[src/rtl/fru_cfg_pkg.sv]
// ---------------------------------------------------------------------------
// fru_cfg_pkg
// Shared types and constants for the filter-reduce-unit configuration
// sequencer: controller state encoding, the idle configId value and the
// FIFO entry layout (image byte plus end-of-image flag).
// ---------------------------------------------------------------------------
package fru_cfg_pkg;

   // Sequencer states, in the order an image moves through them.
   typedef enum logic [2:0] {
      LOAD   = 3'd0,
      DRAIN  = 3'd1,
      GAP    = 3'd2,
      STREAM = 3'd3,
      RESUME = 3'd4
   } cfg_state_t;

   // configId value that no unit answers to.
   localparam logic [7:0] CFG_IDLE_ID = 8'hFF;

   // One buffered image byte and whether it closes the image.
   typedef struct packed {
      logic       last;
      logic [7:0] data;
   } cfg_entry_t;

   // Tracing is held low from the GAP cycle through the RESUME cycle.
   function automatic logic cfg_tracing_off(input cfg_state_t st);
      logic off;
      case (st)
         GAP, STREAM, RESUME: off = 1'b1;
         default:             off = 1'b0;
      endcase
      return off;
   endfunction

endpackage

[src/rtl/cfg_byte_fifo.sv]
// ---------------------------------------------------------------------------
// cfg_byte_fifo
// Synchronous show-ahead FIFO of cfg_entry_t. The oldest entry is always
// presented on 'head' straight from the storage registers, so a pop and the
// consumer's capture of 'head' happen on the same edge.
//
// Ports:
//   clk        in   clock, rising edge
//   reset_n    in   asynchronous active-low reset (empties the FIFO)
//   flush      in   synchronous empty, has priority over push/pop
//   push       in   write push_data (ignored when full)
//   push_data  in   entry to write
//   pop        in   drop the head entry (ignored when empty)
//   head       out  oldest entry, valid while !empty
//   full       out  DEPTH entries stored
//   empty      out  no entries stored
//   count      out  number of entries stored
// ---------------------------------------------------------------------------
module cfg_byte_fifo
   import fru_cfg_pkg::*;
#(
   parameter  int unsigned DEPTH = 16,
   localparam int unsigned AW    = $clog2(DEPTH),
   localparam int unsigned CNTW  = AW + 1
) (
   input  logic            clk,
   input  logic            reset_n,
   input  logic            flush,
   input  logic            push,
   input  cfg_entry_t      push_data,
   input  logic            pop,
   output cfg_entry_t      head,
   output logic            full,
   output logic            empty,
   output logic [CNTW-1:0] count
);

   localparam logic [CNTW-1:0] FULL_COUNT = CNTW'(DEPTH);

   cfg_entry_t      mem_r [DEPTH];
   logic [CNTW-1:0] wr_ptr_r;
   logic [CNTW-1:0] rd_ptr_r;
   logic            push_ok_s;
   logic            pop_ok_s;

   // Pointers carry one extra wrap bit so full and empty are distinguishable.
   assign count     = wr_ptr_r - rd_ptr_r;
   assign full      = (count == FULL_COUNT);
   assign empty     = (count == {CNTW{1'b0}});
   assign push_ok_s = push & ~full;
   assign pop_ok_s  = pop & ~empty;
   assign head      = mem_r[rd_ptr_r[AW-1:0]];

   // Storage write; contents need no reset because empty gates every read.
   always_ff @(posedge clk) begin
      if (push_ok_s && !flush) begin
         mem_r[wr_ptr_r[AW-1:0]] <= push_data;
      end
   end

   // Read/write pointer update with flush taking priority.
   always_ff @(posedge clk or negedge reset_n) begin
      if (!reset_n) begin
         wr_ptr_r <= {CNTW{1'b0}};
         rd_ptr_r <= {CNTW{1'b0}};
      end else if (flush) begin
         wr_ptr_r <= {CNTW{1'b0}};
         rd_ptr_r <= {CNTW{1'b0}};
      end else begin
         if (push_ok_s) begin
            wr_ptr_r <= wr_ptr_r + CNTW'(1);
         end
         if (pop_ok_s) begin
            rd_ptr_r <= rd_ptr_r + CNTW'(1);
         end
      end
   end

endmodule

[src/rtl/fru_config_sequencer.sv]
// ---------------------------------------------------------------------------
// fru_config_sequencer
// Buffers a configuration image from the host while tracing runs, then
// stalls upstream input, drains the pipeline, drops tracing, streams the
// image one byte per cycle on configId/configData and restores tracing.
//
// Ports:
//   clk           in   clock, rising edge
//   reset_n       in   asynchronous active-low reset
//   host_valid    in   host byte valid
//   host_ready    out  byte accepted when host_valid & host_ready (registered)
//   host_data     in   image byte
//   host_unit_id  in   target configId, sampled with an image's first byte
//   host_last     in   final byte of the image
//   stall_in      out  holds upstream valid_in off
//   tracing       out  shared tracing enable
//   configId      out  shared configuration target
//   configData    out  shared configuration byte
//   done          out  one-cycle pulse as tracing resumes
//   overflow      out  sticky: an image exceeded FIFO_DEPTH bytes
// ---------------------------------------------------------------------------
module fru_config_sequencer
   import fru_cfg_pkg::*;
#(
   parameter int unsigned FIFO_DEPTH     = 16,
   parameter int unsigned DRAIN_CYCLES   = 4,
   parameter logic [7:0]  IDLE_CONFIG_ID = CFG_IDLE_ID
) (
   input  logic       clk,
   input  logic       reset_n,
   input  logic       host_valid,
   output logic       host_ready,
   input  logic [7:0] host_data,
   input  logic [7:0] host_unit_id,
   input  logic       host_last,
   output logic       stall_in,
   output logic       tracing,
   output logic [7:0] configId,
   output logic [7:0] configData,
   output logic       done,
   output logic       overflow
);

   localparam int unsigned AW   = $clog2(FIFO_DEPTH);
   localparam int unsigned CNTW = AW + 1;
   localparam int unsigned CW   = $clog2(DRAIN_CYCLES + 1);
   localparam logic [CNTW-1:0] ALMOST_FULL = CNTW'(FIFO_DEPTH - 1);
   localparam logic [CW-1:0]   DRAIN_LAST  = CW'(DRAIN_CYCLES - 1);

   cfg_state_t      state_r;
   cfg_state_t      next_state_s;
   logic [CW-1:0]   drain_cnt_r;
   logic [CW-1:0]   drain_cnt_next_s;
   logic [7:0]      unit_q_r;
   logic            open_r;
   logic            open_next_s;
   logic            last_out_r;

   logic            host_ready_r;
   logic            stall_r;
   logic            tracing_r;
   logic [7:0]      config_id_r;
   logic [7:0]      config_data_r;
   logic            done_r;
   logic            overflow_r;

   logic            accept_s;
   logic            push_s;
   logic            pop_s;
   logic            flush_s;
   logic            latch_unit_s;
   logic            set_overflow_s;
   logic            ready_next_s;

   cfg_entry_t      push_entry_s;
   cfg_entry_t      head_s;
   logic            fifo_full_s;
   logic            fifo_empty_s;
   logic [CNTW-1:0] fifo_count_s;

   assign accept_s     = host_valid & host_ready_r & (state_r == LOAD);
   assign push_entry_s = {host_last, host_data};

   cfg_byte_fifo #(
      .DEPTH (FIFO_DEPTH)
   ) u_fifo (
      .clk       (clk),
      .reset_n   (reset_n),
      .flush     (flush_s),
      .push      (push_s),
      .push_data (push_entry_s),
      .pop       (pop_s),
      .head      (head_s),
      .full      (fifo_full_s),
      .empty     (fifo_empty_s),
      .count     (fifo_count_s)
   );

   // Next-state, FIFO control and host_ready decision.
   always_comb begin
      next_state_s     = state_r;
      drain_cnt_next_s = drain_cnt_r;
      open_next_s      = open_r;
      ready_next_s     = 1'b0;
      push_s           = 1'b0;
      pop_s            = 1'b0;
      flush_s          = 1'b0;
      latch_unit_s     = 1'b0;
      set_overflow_s   = 1'b0;

      case (state_r)
         LOAD: begin
            ready_next_s = 1'b1;
            if (accept_s) begin
               push_s = 1'b1;
               if (fifo_empty_s && !open_r) begin
                  latch_unit_s = 1'b1;
               end else begin
                  latch_unit_s = 1'b0;
               end
               if (host_last) begin
                  next_state_s     = DRAIN;
                  drain_cnt_next_s = {CW{1'b0}};
                  open_next_s      = 1'b0;
                  ready_next_s     = 1'b0;
               end else if (fifo_count_s == ALMOST_FULL) begin
                  // This byte fills the FIFO; refuse the next one so a late
                  // host_last cannot slip in before the overflow flush.
                  open_next_s  = 1'b1;
                  ready_next_s = 1'b0;
               end else begin
                  open_next_s = 1'b1;
               end
            end else if (fifo_full_s) begin
               // Full with no last byte: drop the image, host must restart.
               flush_s        = 1'b1;
               set_overflow_s = 1'b1;
               open_next_s    = 1'b0;
            end else begin
               open_next_s = open_r;
            end
         end

         DRAIN: begin
            if (drain_cnt_r == DRAIN_LAST) begin
               next_state_s = GAP;
            end else begin
               drain_cnt_next_s = drain_cnt_r + CW'(1);
            end
         end

         GAP: begin
            if (fifo_empty_s) begin
               next_state_s = RESUME;
            end else begin
               next_state_s = STREAM;
               pop_s        = 1'b1;
            end
         end

         STREAM: begin
            // The byte on configData now was popped last edge; stop after
            // the one that carried the last flag.
            if (last_out_r || fifo_empty_s) begin
               next_state_s = RESUME;
            end else begin
               pop_s = 1'b1;
            end
         end

         RESUME: begin
            next_state_s = LOAD;
            ready_next_s = 1'b1;
         end

         default: begin
            next_state_s = LOAD;
            ready_next_s = 1'b1;
         end
      endcase
   end

   // FSM state, drain counter and image bookkeeping.
   always_ff @(posedge clk or negedge reset_n) begin
      if (!reset_n) begin
         state_r     <= LOAD;
         drain_cnt_r <= {CW{1'b0}};
         open_r      <= 1'b0;
         unit_q_r    <= IDLE_CONFIG_ID;
         last_out_r  <= 1'b0;
      end else begin
         state_r     <= next_state_s;
         drain_cnt_r <= drain_cnt_next_s;
         open_r      <= open_next_s;
         unit_q_r    <= latch_unit_s ? host_unit_id : unit_q_r;
         last_out_r  <= pop_s ? head_s.last : 1'b0;
      end
   end

   // Registered outputs, computed from the state being entered.
   always_ff @(posedge clk or negedge reset_n) begin
      if (!reset_n) begin
         host_ready_r  <= 1'b1;
         stall_r       <= 1'b0;
         tracing_r     <= 1'b1;
         config_id_r   <= IDLE_CONFIG_ID;
         config_data_r <= 8'h00;
         done_r        <= 1'b0;
         overflow_r    <= 1'b0;
      end else begin
         host_ready_r  <= ready_next_s;
         stall_r       <= (next_state_s != LOAD);
         tracing_r     <= ~cfg_tracing_off(next_state_s);
         // configId names the unit only alongside a freshly popped byte.
         config_id_r   <= pop_s ? unit_q_r : IDLE_CONFIG_ID;
         config_data_r <= pop_s ? head_s.data : 8'h00;
         done_r        <= (state_r == RESUME) && (next_state_s == LOAD);
         overflow_r    <= overflow_r | set_overflow_s;
      end
   end

   assign host_ready = host_ready_r;
   assign stall_in   = stall_r;
   assign tracing    = tracing_r;
   assign configId   = config_id_r;
   assign configData = config_data_r;
   assign done       = done_r;
   assign overflow   = overflow_r;

endmodule

[config.mk]
export PLATFORM = ihp-sg13g2
export DESIGN_NAME = fru_config_sequencer
export DESIGN_NICKNAME = d
export VERILOG_FILES = /design/src/rtl/fru_cfg_pkg.sv /design/src/rtl/cfg_byte_fifo.sv /design/src/rtl/fru_config_sequencer.sv
export SDC_FILE = /design/constraint.sdc
export NUM_CORES = 1
export LEC_CHECK = 0
export ABC_AREA = 1
export BUFFER_PORTS_ARGS = -buffer_cell sg13g2_buf_2
export CORE_ASPECT_RATIO = 1.5
export CORE_MARGIN = 22
export CORE_UTILIZATION = 65
export DETAILED_ROUTE_END_ITERATION = 10
export PLACE_DENSITY = 0.91
export SLEW_MARGIN = 10
export SYNTH_ARGS = -nofsm -noshare
export SYNTH_HDL_FRONTEND = slang
export SYNTH_HIERARCHICAL = 1
export SYNTH_SLANG_ARGS = --single-unit
[constraint.sdc]
create_clock -name clk -period 4 [get_ports clk]
set_clock_uncertainty 0.15 [all_clocks]
set_input_delay 0.2 -clock clk [delete_from_list [all_inputs] [get_ports clk]]
set_output_delay 0.2 -clock clk [all_outputs]
set_load 0.01 [all_outputs]
[ihp-sg13g2_excerpts/config.mk]
# From ihp-sg13g2/config.mk (excerpt)
# The design's config.mk overrides what is set with ?=.
export DONT_USE_CELLS += \
sg13g2_lgcp_1 \
sg13g2_sighold \
sg13g2_slgcp_1 \
sg13g2_dfrbp_2
export CORE_MARGIN ?= 17.5
export PLACE_DENSITY ?= 0.65
export MIN_ROUTING_LAYER    ?= Metal2
export MAX_ROUTING_LAYER    ?= Metal5
[ihp-sg13g2_excerpts/tech.lef]
# From ihp-sg13g2/lef/sg13g2_tech.lef (excerpt)
LAYER Metal1
  TYPE ROUTING ;
  DIRECTION HORIZONTAL ;
  PITCH 0.42 ;
  WIDTH 0.16 ;
END Metal1
LAYER Metal2
  TYPE ROUTING ;
  DIRECTION VERTICAL ;
  PITCH 0.48 ;
  WIDTH 0.20 ;
END Metal2
LAYER Metal3
  TYPE ROUTING ;
  DIRECTION HORIZONTAL ;
  PITCH 0.42 ;
  WIDTH 0.20 ;
END Metal3
LAYER Metal4
  TYPE ROUTING ;
  DIRECTION VERTICAL ;
  PITCH 0.48 ;
  WIDTH 0.20 ;
END Metal4
LAYER Metal5
  TYPE ROUTING ;
  DIRECTION HORIZONTAL ;
  PITCH 0.42 ;
  WIDTH 0.20 ;
END Metal5
# From ihp-sg13g2/lef/sg13g2_stdcell.lef (excerpt)
SITE CoreSite
  CLASS CORE ;
  SIZE 0.48 BY 3.78 ;
END CoreSite
[ihp-sg13g2_excerpts/setRC.tcl]
# From ihp-sg13g2/setRC.tcl (excerpt)
# kohm/um and pF/um, for estimates until the routed wires are extracted.
set_layer_rc -layer Metal2 -resistance 2.53519E-03 -capacitance 1.69121E-04
set_layer_rc -layer Metal3 -resistance 1.54329E-03 -capacitance 1.82832E-04
set_layer_rc -layer Metal4 -resistance 6.31424E-04 -capacitance 1.66454E-04
set_layer_rc -layer Metal5 -resistance 6.84051E-04 -capacitance 8.57431E-05
set_wire_rc -signal -resistance 2.07259E-03 -capacitance 1.73072E-04
set_wire_rc -clock -resistance 2.48603E-03 -capacitance 1.44812E-04
[ihp-sg13g2_excerpts/cells.lib]
/* Excerpt of the cell library that the flow read, with its values unchanged. It holds, for a
   selection of cell families, the type with the most total area after synthesis of run 1. Some
   cells of the worst setup path after layout of run 1 are included. Delay tables are given for some
   arcs of that path, cut to the rows and columns near its slews and loads. Further tables are
   examples, with their first few index points only. Other cells, attributes and tables are omitted.
   */
/* ihp-sg13g2/lib/sg13g2_stdcell_typ_1p20V_25C.lib */
library (sg13g2_stdcell_typ_1p20V_25C) {
  delay_model : table_lookup;
  capacitive_load_unit (1,pf);
  leakage_power_unit : "1pW";
  time_unit : "1ns";
  voltage_unit : "1V";
  nom_temperature : 25;
  nom_voltage : 1.2;
  operating_conditions (sg13g2_stdcell_typ_1p20V_25C) {
    process : 1;
    temperature : 25;
    voltage : 1.2;
  }
  lu_table_template (TIMING_DELAY_7x7ds1) {
    variable_1 : input_net_transition;
    variable_2 : total_output_net_capacitance;
  }
  power_lut_template (passive_POWER_7x1ds1) {
    variable_1 : input_transition_time;
  }
  cell (sg13g2_buf_1) {
    area : 7.2576;
    pin (X) {
      direction : "output";
      function : "A";
      timing () {
        related_pin : "A";
        timing_sense : positive_unate;
        timing_type : combinational;
        cell_rise (TIMING_DELAY_7x7ds1) {
          index_1 ("0.0186, 0.0966, 0.174, 0.3294");
          index_2 ("0.001, 0.0234, 0.039, 0.0648");
          values ( \
            "0.0497009, 0.115315, 0.158891, 0.230819", \
            "0.0829743, 0.149228, 0.192875, 0.26469", \
            "0.103788, 0.170779, 0.214343, 0.286279", \
            "0.132908, 0.202704, 0.246186, 0.317797" \
          );
        }
      }
    }
    pin (A) {
      direction : "input";
      capacitance : 0.00226339;
      rise_capacitance : 0.00229273;
      fall_capacitance : 0.00223405;
    }
  }
  cell (sg13g2_dfrbpq_1) {
    area : 48.9888;
    cell_leakage_power : 510.516;
    pin (Q) {
      direction : "output";
      function : "IQ";
    }
    pin (CLK) {
      direction : "input";
      capacitance : 0.00276968;
      rise_capacitance : 0.00296935;
      fall_capacitance : 0.00253673;
      internal_power () {
        rise_power (passive_POWER_7x1ds1) {
          index_1 ("0.0186, 0.0966");
          values ( \
            "0.0110468, 0.0106605" \
          );
        }
      }
    }
    pin (D) {
      direction : "input";
      capacitance : 0.00141962;
      rise_capacitance : 0.00140953;
      fall_capacitance : 0.00142972;
    }
    pin (RESET_B) {
      direction : "input";
      capacitance : 0.00508666;
      rise_capacitance : 0.00509659;
      fall_capacitance : 0.00507838;
    }
    ff (IQ,IQN) {
      clear : "RESET_B'";
      clocked_on : "CLK";
      next_state : "D";
    }
  }
  cell (sg13g2_inv_1) {
    area : 5.4432;
    pin (Y) {
      direction : "output";
      function : "!(A)";
      timing () {
        related_pin : "A";
        timing_sense : negative_unate;
        timing_type : combinational;
        cell_fall (TIMING_DELAY_7x7ds1) {
          index_1 ("0.0186, 0.0966, 0.174");
          index_2 ("0.001, 0.0234, 0.039");
          values ( \
            "0.0198838, 0.0721482, 0.106608", \
            "0.0396842, 0.11785, 0.155482", \
            "0.0504068, 0.151895, 0.196172" \
          );
        }
      }
    }
    pin (A) {
      direction : "input";
      capacitance : 0.00286745;
      rise_capacitance : 0.0029192;
      fall_capacitance : 0.00281571;
    }
  }
  cell (sg13g2_nand2_1) {
    area : 7.2576;
    cell_leakage_power : 81.2456;
    pin (Y) {
      direction : "output";
      function : "!(A*B)";
    }
    pin (A) {
      direction : "input";
      capacitance : 0.00288593;
      rise_capacitance : 0.00292764;
      fall_capacitance : 0.00284422;
    }
    pin (B) {
      direction : "input";
      capacitance : 0.00297812;
      rise_capacitance : 0.00309603;
      fall_capacitance : 0.0028602;
    }
  }
  cell (sg13g2_nand2_2) {
    area : 10.8864;
    pin (Y) {
      direction : "output";
      function : "!(A*B)";
      timing () {
        related_pin : "A";
        timing_sense : negative_unate;
        timing_type : combinational;
        cell_rise (TIMING_DELAY_7x7ds1) {
          index_1 ("0.0186, 0.0966");
          index_2 ("0.001, 0.0468");
          values ( \
            "0.0204448, 0.0866931", \
            "0.0389719, 0.129352" \
          );
        }
      }
    }
    pin (A) {
      direction : "input";
      capacitance : 0.00559162;
      rise_capacitance : 0.00568422;
      fall_capacitance : 0.00549903;
    }
    pin (B) {
      direction : "input";
      capacitance : 0.00571313;
      rise_capacitance : 0.00595231;
      fall_capacitance : 0.00547395;
    }
  }
  cell (sg13g2_nor2_1) {
    area : 7.2576;
    cell_leakage_power : 82.9235;
    pin (Y) {
      direction : "output";
      function : "!(A+B)";
    }
    pin (A) {
      direction : "input";
      capacitance : 0.00304068;
      rise_capacitance : 0.00301218;
      fall_capacitance : 0.00306918;
    }
    pin (B) {
      direction : "input";
      capacitance : 0.00291906;
      rise_capacitance : 0.00299277;
      fall_capacitance : 0.00284534;
    }
  }
  cell (sg13g2_xnor2_1) {
    area : 14.5152;
    pin (Y) {
      direction : "output";
      function : "!(A^B)";
      timing () {
        related_pin : "A";
        timing_sense : non_unate;
        timing_type : combinational;
        cell_rise (TIMING_DELAY_7x7ds1) {
          index_1 ("0.0966, 0.174, 0.3294, 0.6408");
          index_2 ("0.001, 0.0234");
          values ( \
            "0.0819378, 0.218583", \
            "0.0990472, 0.246367", \
            "0.12188, 0.295512", \
            "0.150674, 0.374493" \
          );
        }
      }
    }
    pin (A) {
      direction : "input";
      capacitance : 0.00562179;
      rise_capacitance : 0.00565498;
      fall_capacitance : 0.0055886;
    }
    pin (B) {
      direction : "input";
      capacitance : 0.00508831;
      rise_capacitance : 0.00510961;
      fall_capacitance : 0.00506701;
    }
  }
}
# Word level (Yosys, flattened, before mapping)
# Memory sizes are Yosys's and may differ from the RTL's.
# Cells that the tools add are included.
[op_classes]
addsub = 4
n_eq_ne = 13
mux = 38
bitwise_logic = 8
reduce_logical = 18
[op_table]
columns = ["cell", "count"]
rows = [
  ["two-way mux 3 bit", 8],
  ["two-way mux 1 bit", 20],
  ["two-way mux 5 bit", 4],
  ["two-way mux 8 bit", 2],
  ["equality test 3 x 2 -> 1 bit (second input constant)", 5],
  ["case mux 3 bit (4 select lines)", 1],
  ["adder 5 x 1 -> 5 bit (second input constant)", 2],
  ["nonzero test 2 bit", 4],
  ["equality test 3 bit (second input constant)", 2],
  ["logical NOT 3 bit", 2],
  ["!= test 2 bit (second input constant)", 3],
  ["case mux 3 bit (2 select lines)", 1],
  ["OR reduction 3 bit", 2],
  ["equality test 5 x 4 -> 1 bit (second input constant)", 1],
  ["equality test 5 bit (second input constant)", 1],
  ["logical NOT 5 bit", 1],
  ["subtractor 5 bit", 1],
  ["bitwise AND 1 bit", 4],
  ["case mux 1 bit (2 select lines)", 2],
  ["AND reduction 4 bit", 1],
  ["adder 3 x 1 -> 3 bit (second input constant)", 1],
  ["equality test 3 x 1 -> 1 bit (second input constant)", 1],
  ["logical AND 1 bit", 3],
  ["NOT 1 bit", 3],
  ["5 further kinds", 6],
]
[word_totals]
regBits = 47
ramBits = 144
input_bits = 20
out_inout_bits = 21
wordCells = 96
mem_count = 1
[memory_table]
columns = ["name", "words", "word_bits", "rd", "rd_clocked_by_memory_dff", "wr", "line", "rtl"]
rows = [
  ["u_fifo.mem_r", 16, 9, 1, 0, 1, "cfg_byte_fifo.sv:40", "cfg_entry_t mem_r [DEPTH];"],
]

# Longest topological paths before layout
# Gate-level depths: netlist of run 1.
[logic_depth]
word_depth = 9
depth_mapped = 21
mapped_depth_nobuf = 17

# By module
# Netlist of run 1, hierarchy kept.
[modules_own_cells]
columns = ["mod", "n_inst", "cells_each", "area_each_um2", "seq_area_each_um2"]
rows = [
  ["cfg_byte_fifo", 1, 973, 15083.0, 7544.3],
  ["fru_config_sequencer", 1, 134, 2620.0, 1812.6],
]

# Worst setup path after synthesis of run 1
# Ideal clock, no wire load.
[synth_path]
path_type = "register -> register"
start = "reg u_fifo.wr_ptr_r[0]"
end = "mem u_fifo/mem_r[0][8] (netlist bit)"
setup_time_ns = 0.118
t_arrival_ns = 1.631
t_required_ns = 3.732
slack_ns = 2.100
stages_incl_launch_ff = 19
path_buffers = 4
synth_period_minus_slack_ns = 1.900
path_cell_list = "dfrbpq_1 > buf_8 > inv_8 > nand2_2 > a21oi_2 > xnor2_1 > nand3_1 > nor2_2 > nand2_2 > inv_1 > nand2_1 > nor2_1 > buf_1 > inv_1 > buf_1 > nand4_1 > buf_4 > nand2_2 > nand2_1"
[synth_via]
elab_chain_len = 9
elab_cells_between_ends = 11
classes_between = "1 x add/sub; 1 x eq/ne; 5 x mux; 2 x bitwise; 2 x reduce/logical"
[synth_rtl]
columns = ["item", "line", "rtl"]
rows = [
  ["start: declaration", "cfg_byte_fifo.sv:41", "logic [CNTW-1:0] wr_ptr_r;"],
  ["start signal: assignment", "cfg_byte_fifo.sv:64", "wr_ptr_r <= {CNTW{1'b0}};"],
  ["start signal: assignment", "cfg_byte_fifo.sv:67", "wr_ptr_r <= {CNTW{1'b0}};"],
  ["start signal: assignment", "cfg_byte_fifo.sv:71", "wr_ptr_r <= wr_ptr_r + CNTW'(1);"],
  ["subtractor 5 bit", "cfg_byte_fifo.sv:47", "assign count = wr_ptr_r - rd_ptr_r;"],
  ["equality test 5 bit", "cfg_byte_fifo.sv:48", "assign full = (count == FULL_COUNT);"],
  ["net fifo_full_s", "fru_config_sequencer.sv:77", "logic fifo_full_s;"],
  ["two-way mux 1 bit", "fru_config_sequencer.sv:134", "end else if (fifo_full_s) begin"],
  ["two-way mux 1 bit", "fru_config_sequencer.sv:114", "if (accept_s) begin"],
  ["two-way mux 1 bit", "fru_config_sequencer.sv:111", "case (state_r)"],
  ["net flush_s", "fru_config_sequencer.sv:70", "logic flush_s;"],
  ["logical NOT 1 bit", "cfg_byte_fifo.sv:56", "if (push_ok_s && !flush) begin"],
  ["logical AND 1 bit", "cfg_byte_fifo.sv:56", ""],
  ["two-way mux 1 bit", "cfg_byte_fifo.sv:56", ""],
  ["two-way mux 1 bit (not written as such)", "cfg_byte_fifo.sv:57", "mem_r[wr_ptr_r[AW-1:0]] <= push_data;"],
  ["end: declaration", "cfg_byte_fifo.sv:40", ""],
]
# The timed path passes the listed nets, and every way through them passes these cells.

# Final worst setup path of run 1
[layout_path]
start = "reg u_fifo.rd_ptr_r[3]"
end = "mem u_fifo/mem_r[11][5] (netlist bit)"
[layout_via]
elab_chain_len = 9
elab_cells_between_ends = 11
classes_between = "1 x add/sub; 1 x eq/ne; 5 x mux; 2 x bitwise; 2 x reduce/logical"
[layout_rtl]
columns = ["item", "line", "rtl"]
rows = [
  ["start: declaration", "cfg_byte_fifo.sv:42", "logic [CNTW-1:0] rd_ptr_r;"],
  ["start signal: assignment", "cfg_byte_fifo.sv:65", "rd_ptr_r <= {CNTW{1'b0}};"],
  ["start signal: assignment", "cfg_byte_fifo.sv:68", "rd_ptr_r <= {CNTW{1'b0}};"],
  ["start signal: assignment", "cfg_byte_fifo.sv:74", "rd_ptr_r <= rd_ptr_r + CNTW'(1);"],
  ["subtractor 5 bit", "cfg_byte_fifo.sv:47", ""],
  ["net fifo_count_s[4]", "fru_config_sequencer.sv:79", "logic [CNTW-1:0] fifo_count_s;"],
  ["equality test 5 bit", "cfg_byte_fifo.sv:48", ""],
  ["net fifo_full_s", "fru_config_sequencer.sv:77", ""],
  ["two-way mux 1 bit", "fru_config_sequencer.sv:134", ""],
  ["two-way mux 1 bit", "fru_config_sequencer.sv:114", ""],
  ["two-way mux 1 bit", "fru_config_sequencer.sv:111", ""],
  ["net flush_s", "fru_config_sequencer.sv:70", ""],
  ["logical NOT 1 bit", "cfg_byte_fifo.sv:56", ""],
  ["logical AND 1 bit", "cfg_byte_fifo.sv:56", ""],
  ["two-way mux 1 bit", "cfg_byte_fifo.sv:56", ""],
  ["two-way mux 1 bit (not written as such)", "cfg_byte_fifo.sv:57", ""],
]
# The timed path passes the listed nets, and every way through them passes these cells.

# The excerpt's cells in the synthesized netlist of run 1
[synth_cells_by_type]
columns = ["cell", "count", "area_um2"]
rows = [
  ["dfrbpq_1", 191, 9356.9],
  ["nand2_1", 210, 1524.1],
  ["nand2_2", 82, 892.7],
  ["nor2_1", 113, 820.1],
  ["inv_1", 60, 326.6],
  ["buf_1", 19, 137.9],
  ["xnor2_1", 7, 101.6],
  ["types not in the excerpt (28)", 425, 4543.1],
  ["total", 1107, 17703.0],
]

# Worst setup path after layout of run 1, arc by arc
# With extracted wires. A load is pins plus wire; the timer also models wire resistance, so a delay can differ from the table's value at that load.
[layout_launch]
path_type = "register -> register"
launch_clk_at_ns = 0.3667
[layout_arcs]
columns = ["cell", "arc", "edges", "wire_delay_in_ns", "input_slew_ns", "output_load_pF", "cell_delay_ns"]
rows = [
  ["dfrbpq_1", "CLK to Q", "rise to rise", 0.0000, 0.0272, 0.0218, 0.2211],
  ["buf_1", "A to X", "rise to rise", 0.0001, 0.0955, 0.0457, 0.2106],
  ["xnor2_1", "A to Y", "rise to rise", 0.0003, 0.1909, 0.0117, 0.1731],
  ["nand3_1", "B to Y", "rise to fall", 0.0002, 0.1392, 0.0084, 0.1388],
  ["nand3_1", "A to Y", "fall to rise", 0.0001, 0.1010, 0.0070, 0.0726],
  ["nand2_2", "B to Y", "rise to fall", 0.0001, 0.0568, 0.0233, 0.0967],
  ["nand2_2", "A to Y", "fall to rise", 0.0003, 0.0824, 0.0148, 0.0615],
  ["inv_1", "A to Y", "rise to fall", 0.0001, 0.0495, 0.0055, 0.0402],
  ["nand2_1", "B to Y", "fall to rise", 0.0001, 0.0280, 0.0097, 0.0550],
  ["nor2_1", "B to Y", "rise to fall", 0.0001, 0.0582, 0.0085, 0.0544],
  ["inv_1", "A to Y", "fall to rise", 0.0001, 0.0423, 0.0209, 0.0898],
  ["buf_1", "A to X", "rise to rise", 0.0001, 0.0942, 0.0326, 0.1735],
  ["nand3_1", "B to Y", "rise to fall", 0.0004, 0.1386, 0.0232, 0.2383],
  ["nor2b_2", "A to Y", "fall to rise", 0.0002, 0.2250, 0.0304, 0.1868],
  ["buf_1", "A to X", "rise to rise", 0.0005, 0.1703, 0.0521, 0.2487],
  ["buf_1", "A to X", "rise to rise", 0.0018, 0.2170, 0.0398, 0.2249],
  ["nand3_1", "A to Y", "rise to fall", 0.0008, 0.1679, 0.0072, 0.1303],
  ["nand2_1", "B to Y", "fall to rise", 0.0001, 0.1025, 0.0042, 0.0650],
]
[layout_path_end]
t_arrival_ns = 2.8533
t_required_ns = 4.0942
slack_ns = 1.2410

==> metrics.txt, run 1 <==
max-fanout violation count=1; Metal3 routed WL=~13 mm; Comb pwr share=approximately a quarter; post-synthesis sequential area ratio=52.9%; Top FF cell, synth=dfrbpq_1; clock tree buffer depth=3; Root Buffer=buf_8; CP peak stage delay=0.25 ns; Antenna diodes=0; final core occ=between 70% and 80%; H-tree levels=5; vias in the first global route=just over 8,000; Initial Util=65.7%; crit path kind=reg2reg; Metal4 Routed Length=5.66 mm; Clk pin slew, worst setup/hold paths=approximately 0.030 ns; Finished Cell Area=20,400 µm²; Max Fclk=0.362 GHz; I/O pins=41; Cell Area, Placed=between 15,000 and 20,000 µm²; DR vias/cell=between 6 and 7; pwr/cell area=between 300 and 400 nW/µm²; Core ar.=between 20,000 and 30,000 µm²; Port Buffers=40; Hold Vio Cnt, Final=0; Clock power frac=25.4%; routed vias=between 8,000 and 9,000; Startpoint Class=flop; Post-layout nets=around 1,400; chip height=246 µm; Crit-path slowest cell=buf_1; Least-Margin Pin Slew=0.718 ns; crit path max fanout=8; hold slack=roughly 0.13 ns; GRT Util Overall=roughly an eighth; # clock sinks=191; CP Data Required Time=just over 4 ns; Hold Crit Class=reg2reg; average size of a mapped cell=around 16 µm²; initial drt markers=between 600 and 700; Worst-Skew Late Latency=roughly 0.38 ns; Cells after Synth=~1,100; Switching Fraction=between 20% and 30%; most frequent cell after synthesis=nand2_1; Final Cycle Share=~69%; Post-synth top cells=nand2_1 (210), dfrbpq_1 (191), nand3_1 (121); Warnings, synthesis=4; Die X=179 µm; GR Layer Usage Metal2=between 30% and 40%; hold_buf cts=19; synthesized cell area=17,700 µm²; Metal3 Usage GRT=14.2%; MaxCap Viol Count=0; critical-path cell list=buf_1, xnor2_1, nand3_1, nand3_1, nand2_2, nand2_2, inv_1, nand2_1, nor2_1, inv_1, buf_1, nand3_1, nor2b_2, buf_1, buf_1, nand3_1, nand2_1; Sw Pwr=between 0.0015 and 0.002 W; num rows=53; largest net degree at the start of global routing=17; post-synth cell types=35; Seq cells post-synth=around 190; Seq pwr share=between 40% and 50%; Post-CTS Resized=0; crit path DAT=2.85 ns; post-DR wirelength/cell=between 20 and 30 µm; Pins Over Slew Limit=0; Metal4 usage in global routing=2.69%; DRT Wirelength=approximately 39 mm; area leader, netlist=dfrbpq_1; Largest delay share family, worst path=simple AND/OR/NAND/NOR gates; DRT Metal2 WL=between 20 and 25 mm; RSZ-0062 raised after global routing=no; DP HPWL=approximately 28 mm; first-pass GRT wire length=59.4 mm; Most Crowded Layer GR=Metal2; Internal Pwr Total=0.00501 W; area grow syn2layout=15.4%; router iterations before antenna repair=5; CTS tree=done; Final TNS setup=0 ns; relative slew slack=a little under three quarters; tap cell count=0; Post-DRT Antenna Nets=0; Yosys top cell area share=around 53%; ratio of cells with drive above 1 in the final layout=between 10% and 20%; routability cong.=approximately 0.50; Max rail drop VDD=between 8000 and 9000 µV; Power Total=approximately 0.007 W; Setup crit end kind=flop; die area=~44,000 µm²; static leakage=~560 nW; CTS buffer count=49; failing checks=max-fanout violations; Final setup viols=0; GRT overflow=0; # DRC=0; initial antenna violation count=0; Final min period=2.76 ns; number of setup buffers added after CTS=0; WP buf/inv=6; Synth area leaders=dfrbpq_1 (53%), nand2_1 (8.6%), nand3_1 (6.2%), nand2_2 (5.0%), nor2_1 (4.6%); status=finished with violations
-- placed cells by master (no fill, tap or decap), drive strengths merged --
cell type    count
nand2          292
o21ai           90
nand2b          11
nor3            27
a21o             1
a221oi           4
and2             2
buf            189
nand3b           2
dfrbpq         191
a22oi            3
dlygate4sd3     19
xor2             1
nor2b           26
xnor2            7
nand3          121
and3             3
nor2           117
or2              1
inv             70
tiehi          144
nand4           11
a21oi           25
nor4            22
-- cell type report --
class	count	area (µm²)
Fill cell	1058	6500
Clock buffer	49	1500
Clock inverter	1	5.44
Tie cell	144	1050
Multi-Input combinational cell	766	6700
Timing Repair Buffer	159	1400
Sequential cell	191	9360
Inverter	69	417
-- registers in the layout, summed over array words and instances, names as in the netlist --
| signal | flops |
|---|---|
| stall_in | 1 |
| drain_cnt_r | 3 |
| u_fifo/rd_ptr_r | 5 |
| state_r | 3 |
| overflow | 1 |
| u_fifo/wr_ptr_r | 5 |
| unit_q_r | 8 |
| configData | 8 |
| host_ready | 1 |
| done | 1 |
| configId | 8 |
| tracing | 1 |
| open_r | 1 |
| last_out_r | 1 |
| u_fifo/mem_r | 144 |
-- per-layer routing --
layer   vias up  part of all wire, %
Metal5        -                0.081
Metal4       11                   14
Metal3      681                   34
Metal2     4015                   51
Metal1     4151                    -
-- stage by stage --
stage | setup WS, ns | cells
finish | 1.24 | 1379
global route | 1.10 | 1379
global placement | 1.53 | 1310
CTS | 1.35 | 1379
detailed placement | 1.38 | 1310
floorplan | 2.10 | 1250
-- power by group through the flow --
| stage | sequential [W] | clock [W] | combinational, W |
|---|---|---|---|
| floorplan | 0.00336 | 0 | 0.00126 |
| global placement | 0.00342 | 0 | 0.00161 |
| detailed placement | 0.00343 | 0 | 0.00167 |
| CTS | 0.00341 | 0.00177 | 0.00172 |
| global route | 0.00345 | 0.00185 | 0.00195 |
| finish | 0.00342 | 0.00177 | 0.00179 |
-- logic make-up after synthesis --
| family | count (synthesis) | share of synthesized area, % |
|---|---|---|
| xor gates and xnor gates | 8 | 0.656 |
| other | 1 | 0.0410 |
| and+or+nand+nor | 635 | 30.7 |
| DFF | 191 | 52.9 |
| buffers and inverters | 149 | 9.25 |
| AOI/OAI and AO/OA | 123 | 6.54 |
-- worst register-to-register path: stages, from the launching register on --
cell      delay (ns)
dfrbpq_1        0.22
buf_1           0.21
xnor2_1         0.17
nand3_1         0.14
nand3_1         0.07
nand2_2         0.10
nand2_2         0.06
inv_1           0.04
nand2_1         0.06
nor2_1          0.05
inv_1           0.09
buf_1           0.17
nand3_1         0.24
nor2b_2         0.19
buf_1           0.25
buf_1           0.23
nand3_1         0.13
nand2_1         0.07
-- final timing paths --
check                                               startpoint                              to  slack (ns)  depth (start not counted)
min in group asynchronous                              reset_n         configData[1]$_DFF_PN0_        0.32                          2
worst min register to register         unit_q_r[3]$_DFFE_PN1P_           configId[3]$_DFF_PN1_        0.13                          1
worst min-delay path                   unit_q_r[3]$_DFFE_PN1P_           configId[3]$_DFF_PN1_        0.13                          1
worst max register to register  u_fifo/rd_ptr_r[3]$_DFFE_PN0P_   u_fifo/mem_r[11][5]$_DFFE_PP_        1.24                         17
worst max-delay path            u_fifo/rd_ptr_r[3]$_DFFE_PN0P_   u_fifo/mem_r[11][5]$_DFFE_PP_        1.24                         17
max in group asynchronous                              reset_n  u_fifo/rd_ptr_r[2]$_DFFE_PN0P_        2.85                          4
Note: power is estimated with default switching activity, not from simulation.
==> run 2, diff against run 1 <==
- CORE_UTILIZATION: 65 -> 61
- PLACE_DENSITY: 0.91 -> 0.86
- clock period: 4 -> 2.6 ns (I/O delays scaled with it)
==> metrics.txt, run 2 (same netlist as run 1, synthesis figures left out) <==
I/O pins=just over 40; Post-DRT Antenna Nets=0; GRT overflow=0; Final Cycle Share=between 90% and 100%; critical-path cell list=nand2_1, a21oi_2, nand2_2, nand3_1, nand2_1, nand2_1, nand2_2, nand2_2, inv_1, nand2_1, nor2_2, inv_1, nand3_1, nor2b_2, buf_2, buf_8, nand3_1, nand2_1; Placed Instances=1,319; CTS buffer count=49; Power Total=roughly 0.011 W; routed vias=8,615; largest net degree at the start of global routing=17; clock tree buffer depth=3; WP buf/inv=4; GRT Util Overall=between 10% and 20%; Cell Area, Placed=18,700 µm²; CTS tree=done; Worst-Skew Late Latency=0.37 ns; Final TNS setup=0 ns; vias in the first global route=8,118; failing checks=max-fanout violations; Antenna diodes=0; chip height=~250 µm; crit path max fanout=8; num rows=55; CP peak stage delay=0.27 ns; post-DR wirelength/cell=approximately 27 µm; DP HPWL=approximately 27 mm; Crit path top cell by count=nand2_1; static leakage=approximately 650 nW; Least-Margin Pin Slew=0.495 ns; DRT Wirelength=between 30 and 40 mm; # DRC=0; initial drt markers=between 700 and 800; Final setup viols=0; # clock sinks=about 190; tap cell count=0; Finished Cell Area=around 21,000 µm²; ratio of cells with drive above 1 in the final layout=14.8%; router iterations before antenna repair=5; Setup crit end kind=flop; commonest non-fill, non-tap cell in the layout=nand2_1; hold slack=0.120 ns; Largest delay share family, worst path=simple AND/OR/NAND/NOR gates; Port Buffers=40; Die X=183 µm; H-tree levels=5; Max rail drop VDD=a little under 6000 µV; Crit-path slowest cell=nor2b_2; Fillers=between 1,000 and 1,500; CP Data Required Time=approximately 2.7 ns; first-pass GRT wire length=approximately 57 mm; crit path kind=reg2reg; initial antenna violation count=0; Register Area=9360 µm²; Pins Over Slew Limit=0; pwr/cell area=519 nW/µm²; Max Fclk=~0.41 GHz; crit path DAT=roughly 2.5 ns; max-fanout violation count=1; Core ar.=roughly 29,000 µm²; Startpoint Class=flop; Final min period=around 2.4 ns; die area=around 46,000 µm²; Post-layout nets=~1,400; max reg flops=~140; Clk pin slew, worst setup/hold paths=0.03 ns; most frequent cells in the layout=nand2_1 (210), dfrbpq_1 (191), tiehi (144); relative slew slack=roughly four fifths; Root Buffer=buf_8; Hold Vio Cnt, Final=0; area occupied by multi-input gates=around 6700 µm²; DR vias/cell=approximately 6; final non-filler cell total=between 1,000 and 1,500; area grow syn2layout=16.6%; routability cong.=between 0.5 and 0.6; Initial Util=between 60% and 70%; Hold Crit Class=in2reg; MaxCap Viol Count=0; status=finished with violations
-- run 2: area by class of cell --
class / instances / share of cell area [%]
tie: 144 / 5.06
inverter: 69 / 2.02
timing repair buffer: 178 / 7.77
clock inverter: 1 / 0.0264
sequential: 191 / 45.3
clock buffer: 49 / 7.29
multi-input combinational: 766 / 32.5
-- run 2: timing repair --
item	CTS	global route
endpoints found under the hold margin	95	0
resized for setup	0	1
setup endpoints to repair	0	65
setup buffers	0	8
hold buffers	21	0
-- run 2: power breakdown --
part | switching (W) | total, W | internal [W]
Clock | 0.000904 | 0.00273 | 0.00183
Combinational | 0.00176 | 0.00273 | 0.000972
Sequential | 0.000299 | 0.00525 | 0.00495
-- run 2: through the flow --
stage	util (%)	setup WS, ns
3_5_place_dp	64.9	0.154
6_report	71.6	0.162
4_1_cts	71.3	0.114
5_1_grt	71.6	-0.0154
3_3_place_gp	64.9	0.211
2_1_floorplan	-	0.700
-- run 2: layer usage --
| metal | part of all wire, % | up-vias | wire length, µm | GRT usage, % |
|---|---|---|---|---|
| Metal1 | - | 4184 | - | - |
| Metal4 | 13 | 16 | 4670 | 1.73 |
| Metal3 | 35 | 542 | 12900 | 13.3 |
| Metal2 | 52 | 3873 | 19500 | 30.4 |
| Metal5 | 0.40 | - | 148 | 0 |
-- run 2: worst paths after layout --
path | start | to | slack (ns) | depth (start not counted)
worst max-delay path | u_fifo/rd_ptr_r[1]$_DFFE_PN0P_ | u_fifo/mem_r[12][8]$_DFFE_PP_ | 0.16 | 18
worst min-delay path | host_unit_id[6] | unit_q_r[6]$_DFFE_PN1P_ | 0.12 | 3
worst max register to register | u_fifo/rd_ptr_r[1]$_DFFE_PN0P_ | u_fifo/mem_r[12][8]$_DFFE_PP_ | 0.16 | 18
worst min register to register | unit_q_r[0]$_DFFE_PN1P_ | configId[0]$_DFF_PN1_ | 0.12 | 1
max in group asynchronous | reset_n | u_fifo/wr_ptr_r[4]$_DFFE_PN0P_ | 1.33 | 5
min in group asynchronous | reset_n | configId[5]$_DFF_PN1_ | 0.18 | 2
-- run 2: worst register-to-register path, stage delays in order (launching register included) --
cell and delay (ns):
dfrbpq_1 0.25, nand2_1 0.12, a21oi_2 0.13, nand2_2 0.08, nand3_1 0.07, nand2_1 0.06, nand2_1 0.05, nand2_2 0.08
nand2_2 0.06, inv_1 0.04, nand2_1 0.06, nor2_2 0.08, inv_1 0.14, nand3_1 0.24, nor2b_2 0.27, buf_2 0.20
buf_8 0.11, nand3_1 0.08, nand2_1 0.06
==> run 3, diff against run 2 <==
--- a/config.mk
+++ b/config.mk
@@ -9,5 +9,5 @@
 export BUFFER_PORTS_ARGS = -buffer_cell sg13g2_buf_2
 export CORE_ASPECT_RATIO = 1.5
-export CORE_MARGIN = 22
+export CORE_MARGIN = 18
 export CORE_UTILIZATION = 61
 export DETAILED_ROUTE_END_ITERATION = 10
==> constraint.sdc (replaced) <==
create_clock -name clk -period 2.6 [get_ports clk]
set_clock_uncertainty 0.15 [all_clocks]
set_input_delay 0 -clock clk [delete_from_list [all_inputs] [get_ports clk]]
set_output_delay 0 -clock clk [all_outputs]
set_load 0.01 [all_outputs]
==> metrics.txt, run 3 (same netlist as run 1, synthesis figures left out) <==
# clock sinks=roughly 190; first-pass GRT wire length=roughly 60 mm; die area=around 43,000 µm²; failing checks=max-fanout violations; crit path DAT=2.49 ns; initial antenna violation count=0; commonest non-fill, non-tap cell in the layout=nand2_1; Finished Cell Area=between 20,000 and 25,000 µm²; Final min period=roughly 2.4 ns; I/O pins=41; static leakage=a little over 600 nW; largest net degree at the start of global routing=17; max reg flops=between 100 and 150; Hold Vio Cnt, Final=0; initial drt markers=between 800 and 900; Max Fclk=about 0.41 GHz; DR vias/cell=6.37; Final setup viols=0; Worst R2R Start=u_fifo/wr_ptr_r[0]$_DFFE_PN0P_; clock tree buffer depth=3; most frequent cells in the layout=nand2_1 (210), dfrbpq_1 (191), tiehi (144); relative slew slack=approximately 74%; router iterations before antenna repair=5; status=finished with violations; CTS buffer count=49; pwr/cell area=around 520 nW/µm²; Final TNS setup=0 ns; MaxCap Viol Count=0; Pins Over Slew Limit=0; vias in the first global route=approximately 8,400; Max rail drop VDD=between 15,000 and 20,000 µV; Hold Crit Class=in2reg; Final Cycle Share=92.8%; Setup crit end kind=flop; Post-Place Setup Slack=0.266 ns; Core ar.=~28,000 µm²; Crit-path slowest cell=nand3_1; Post-layout nets=1,422; crit path max fanout=6; worst setup path startpoint=u_fifo/wr_ptr_r[0]$_DFFE_PN0P_; critical-path cell list=inv_8, nand2_2, a21oi_2, nand2_2, nand3_1, nand2_1, nand2_1, nand2_2, nand2_2, inv_1, nand2_1, nor2_1, nor3_1, nand3_1, buf_1, o21ai_1; Largest delay share family, worst path=simple AND/OR/NAND/NOR gates; RSZ-0062 raised after global routing=no; Die X=roughly 180 µm; chip height=245 µm; Worst-Skew Late Latency=between 0.3 and 0.4 ns; ratio of cells with drive above 1 in the final layout=between 10% and 20%; Crit path top cell by count=nand2_2; CTS tree=done; H-tree levels=5; GRT overflow=0; max-fanout violation count=1; Cell Area, Placed=18,800 µm²; DP HPWL=approximately 27 mm; Power Total=~0.011 W; GRT Util Overall=around 12%; number of setup buffers added after CTS=0; Initial Util=62.5%; CP Data Required Time=2.67 ns; post-DR wirelength/cell=~28 µm; CP peak stage delay=0.36 ns; Post-DRT Antenna Nets=0; DRT Wirelength=between 30 and 40 mm; tap cell count=0; Antenna diodes=0; Startpoint Class=flop; Root Buffer=buf_8; Clk pin slew, worst setup/hold paths=about 0.030 ns; crit path kind=reg2reg; area grow syn2layout=17.2%; num rows=between 50 and 60; final setup margin=around 0.19 ns; min-delay src=host_data[7]; # DRC=0; WP buf/inv=3; Least-Margin Pin Slew=roughly 0.65 ns; routability cong.=approximately 0.47; routed vias=8,923; Port Buffers=40
-- run 3: cell types whose count changed in the layout (fill, tap and decap cells not counted) --
cell,change
nor2_2,-1
dlygate4sd3_1,+7
inv_2,+1
nor2_1,+1
buf_4,+2
inv_1,-1
buf_8,+1
buf_1,-3
buf_2,-4
-- run 3: through the flow --
stage / util (%) / hold slack (ns) / std cells
2_1_floorplan: - / -0.0686 / 1250
5_1_grt: 73.3 / 0.0528 / 1401
3_5_place_dp: 66.3 / -0.00480 / 1323
6_report: 73.3 / 0.0680 / 1401
3_3_place_gp: 66.3 / -0.00676 / 1323
4_1_cts: 73.3 / 0.0454 / 1401
-- run 3: repair_timing --
item | 4_1_cts | 5_1_grt
endpoints found under the hold margin | 161 | 0
setup endpoints to repair | 0 | 4
gates resized for setup | 0 | 1
hold buffers | 28 | 0
-- run 3: path summary, 6_finish.rpt --
check	to	cells after the start	slack, ns
setup / recovery	u_fifo/mem_r[10][8]$_DFFE_PP_	16	0.19
setup reg to reg	u_fifo/mem_r[10][8]$_DFFE_PP_	16	0.19
hold / removal	u_fifo/mem_r[12][7]$_DFFE_PP_	4	0.07
min in group asynchronous	unit_q_r[1]$_DFFE_PN1P_	2	0.09
hold reg to reg	u_fifo/mem_r[9][0]$_DFFE_PP_	2	0.13
max in group asynchronous	configData[0]$_DFF_PN0_	4	1.63
-- run 3: cell type report --
| cell class | instances | area [µm²] |
|---|---|---|
| Clock buffer | 49 | 1500 |
| Clock inverter | 1 | 5.44 |
| Fill cell | 1179 | 7570 |
| Inverter | 69 | 419 |
| Multi-Input combinational cell | 766 | 6700 |
| Sequential cell | 191 | 9360 |
| Tie cell | 144 | 1050 |
| Timing Repair Buffer | 181 | 1710 |
-- run 3: worst reg2reg max path, stage by stage, from the launching register on --
cell	delay (ns)
dfrbpq_1	0.25
inv_8	0.04
nand2_2	0.06
a21oi_2	0.09
nand2_2	0.07
nand3_1	0.07
nand2_1	0.08
nand2_1	0.06
nand2_2	0.09
nand2_2	0.06
inv_1	0.03
nand2_1	0.05
nor2_1	0.11
nor3_1	0.33
nand3_1	0.36
buf_1	0.20
o21ai_1	0.14
-- run 3: metal layers --
layer	GRT usage [%]	vias up	wire (µm)
Metal5	0	-	42
Metal3	14.5	596	13300
Metal4	2.04	7	4750
Metal1	-	4203	-
Metal2	36.2	4117	20700
-- run 3: power by group --
group          total, W  internal [W]  switching [W]
combinational   0.00280      0.000975        0.00183
clock           0.00275       0.00183       0.000926
sequential      0.00525       0.00495       0.000304
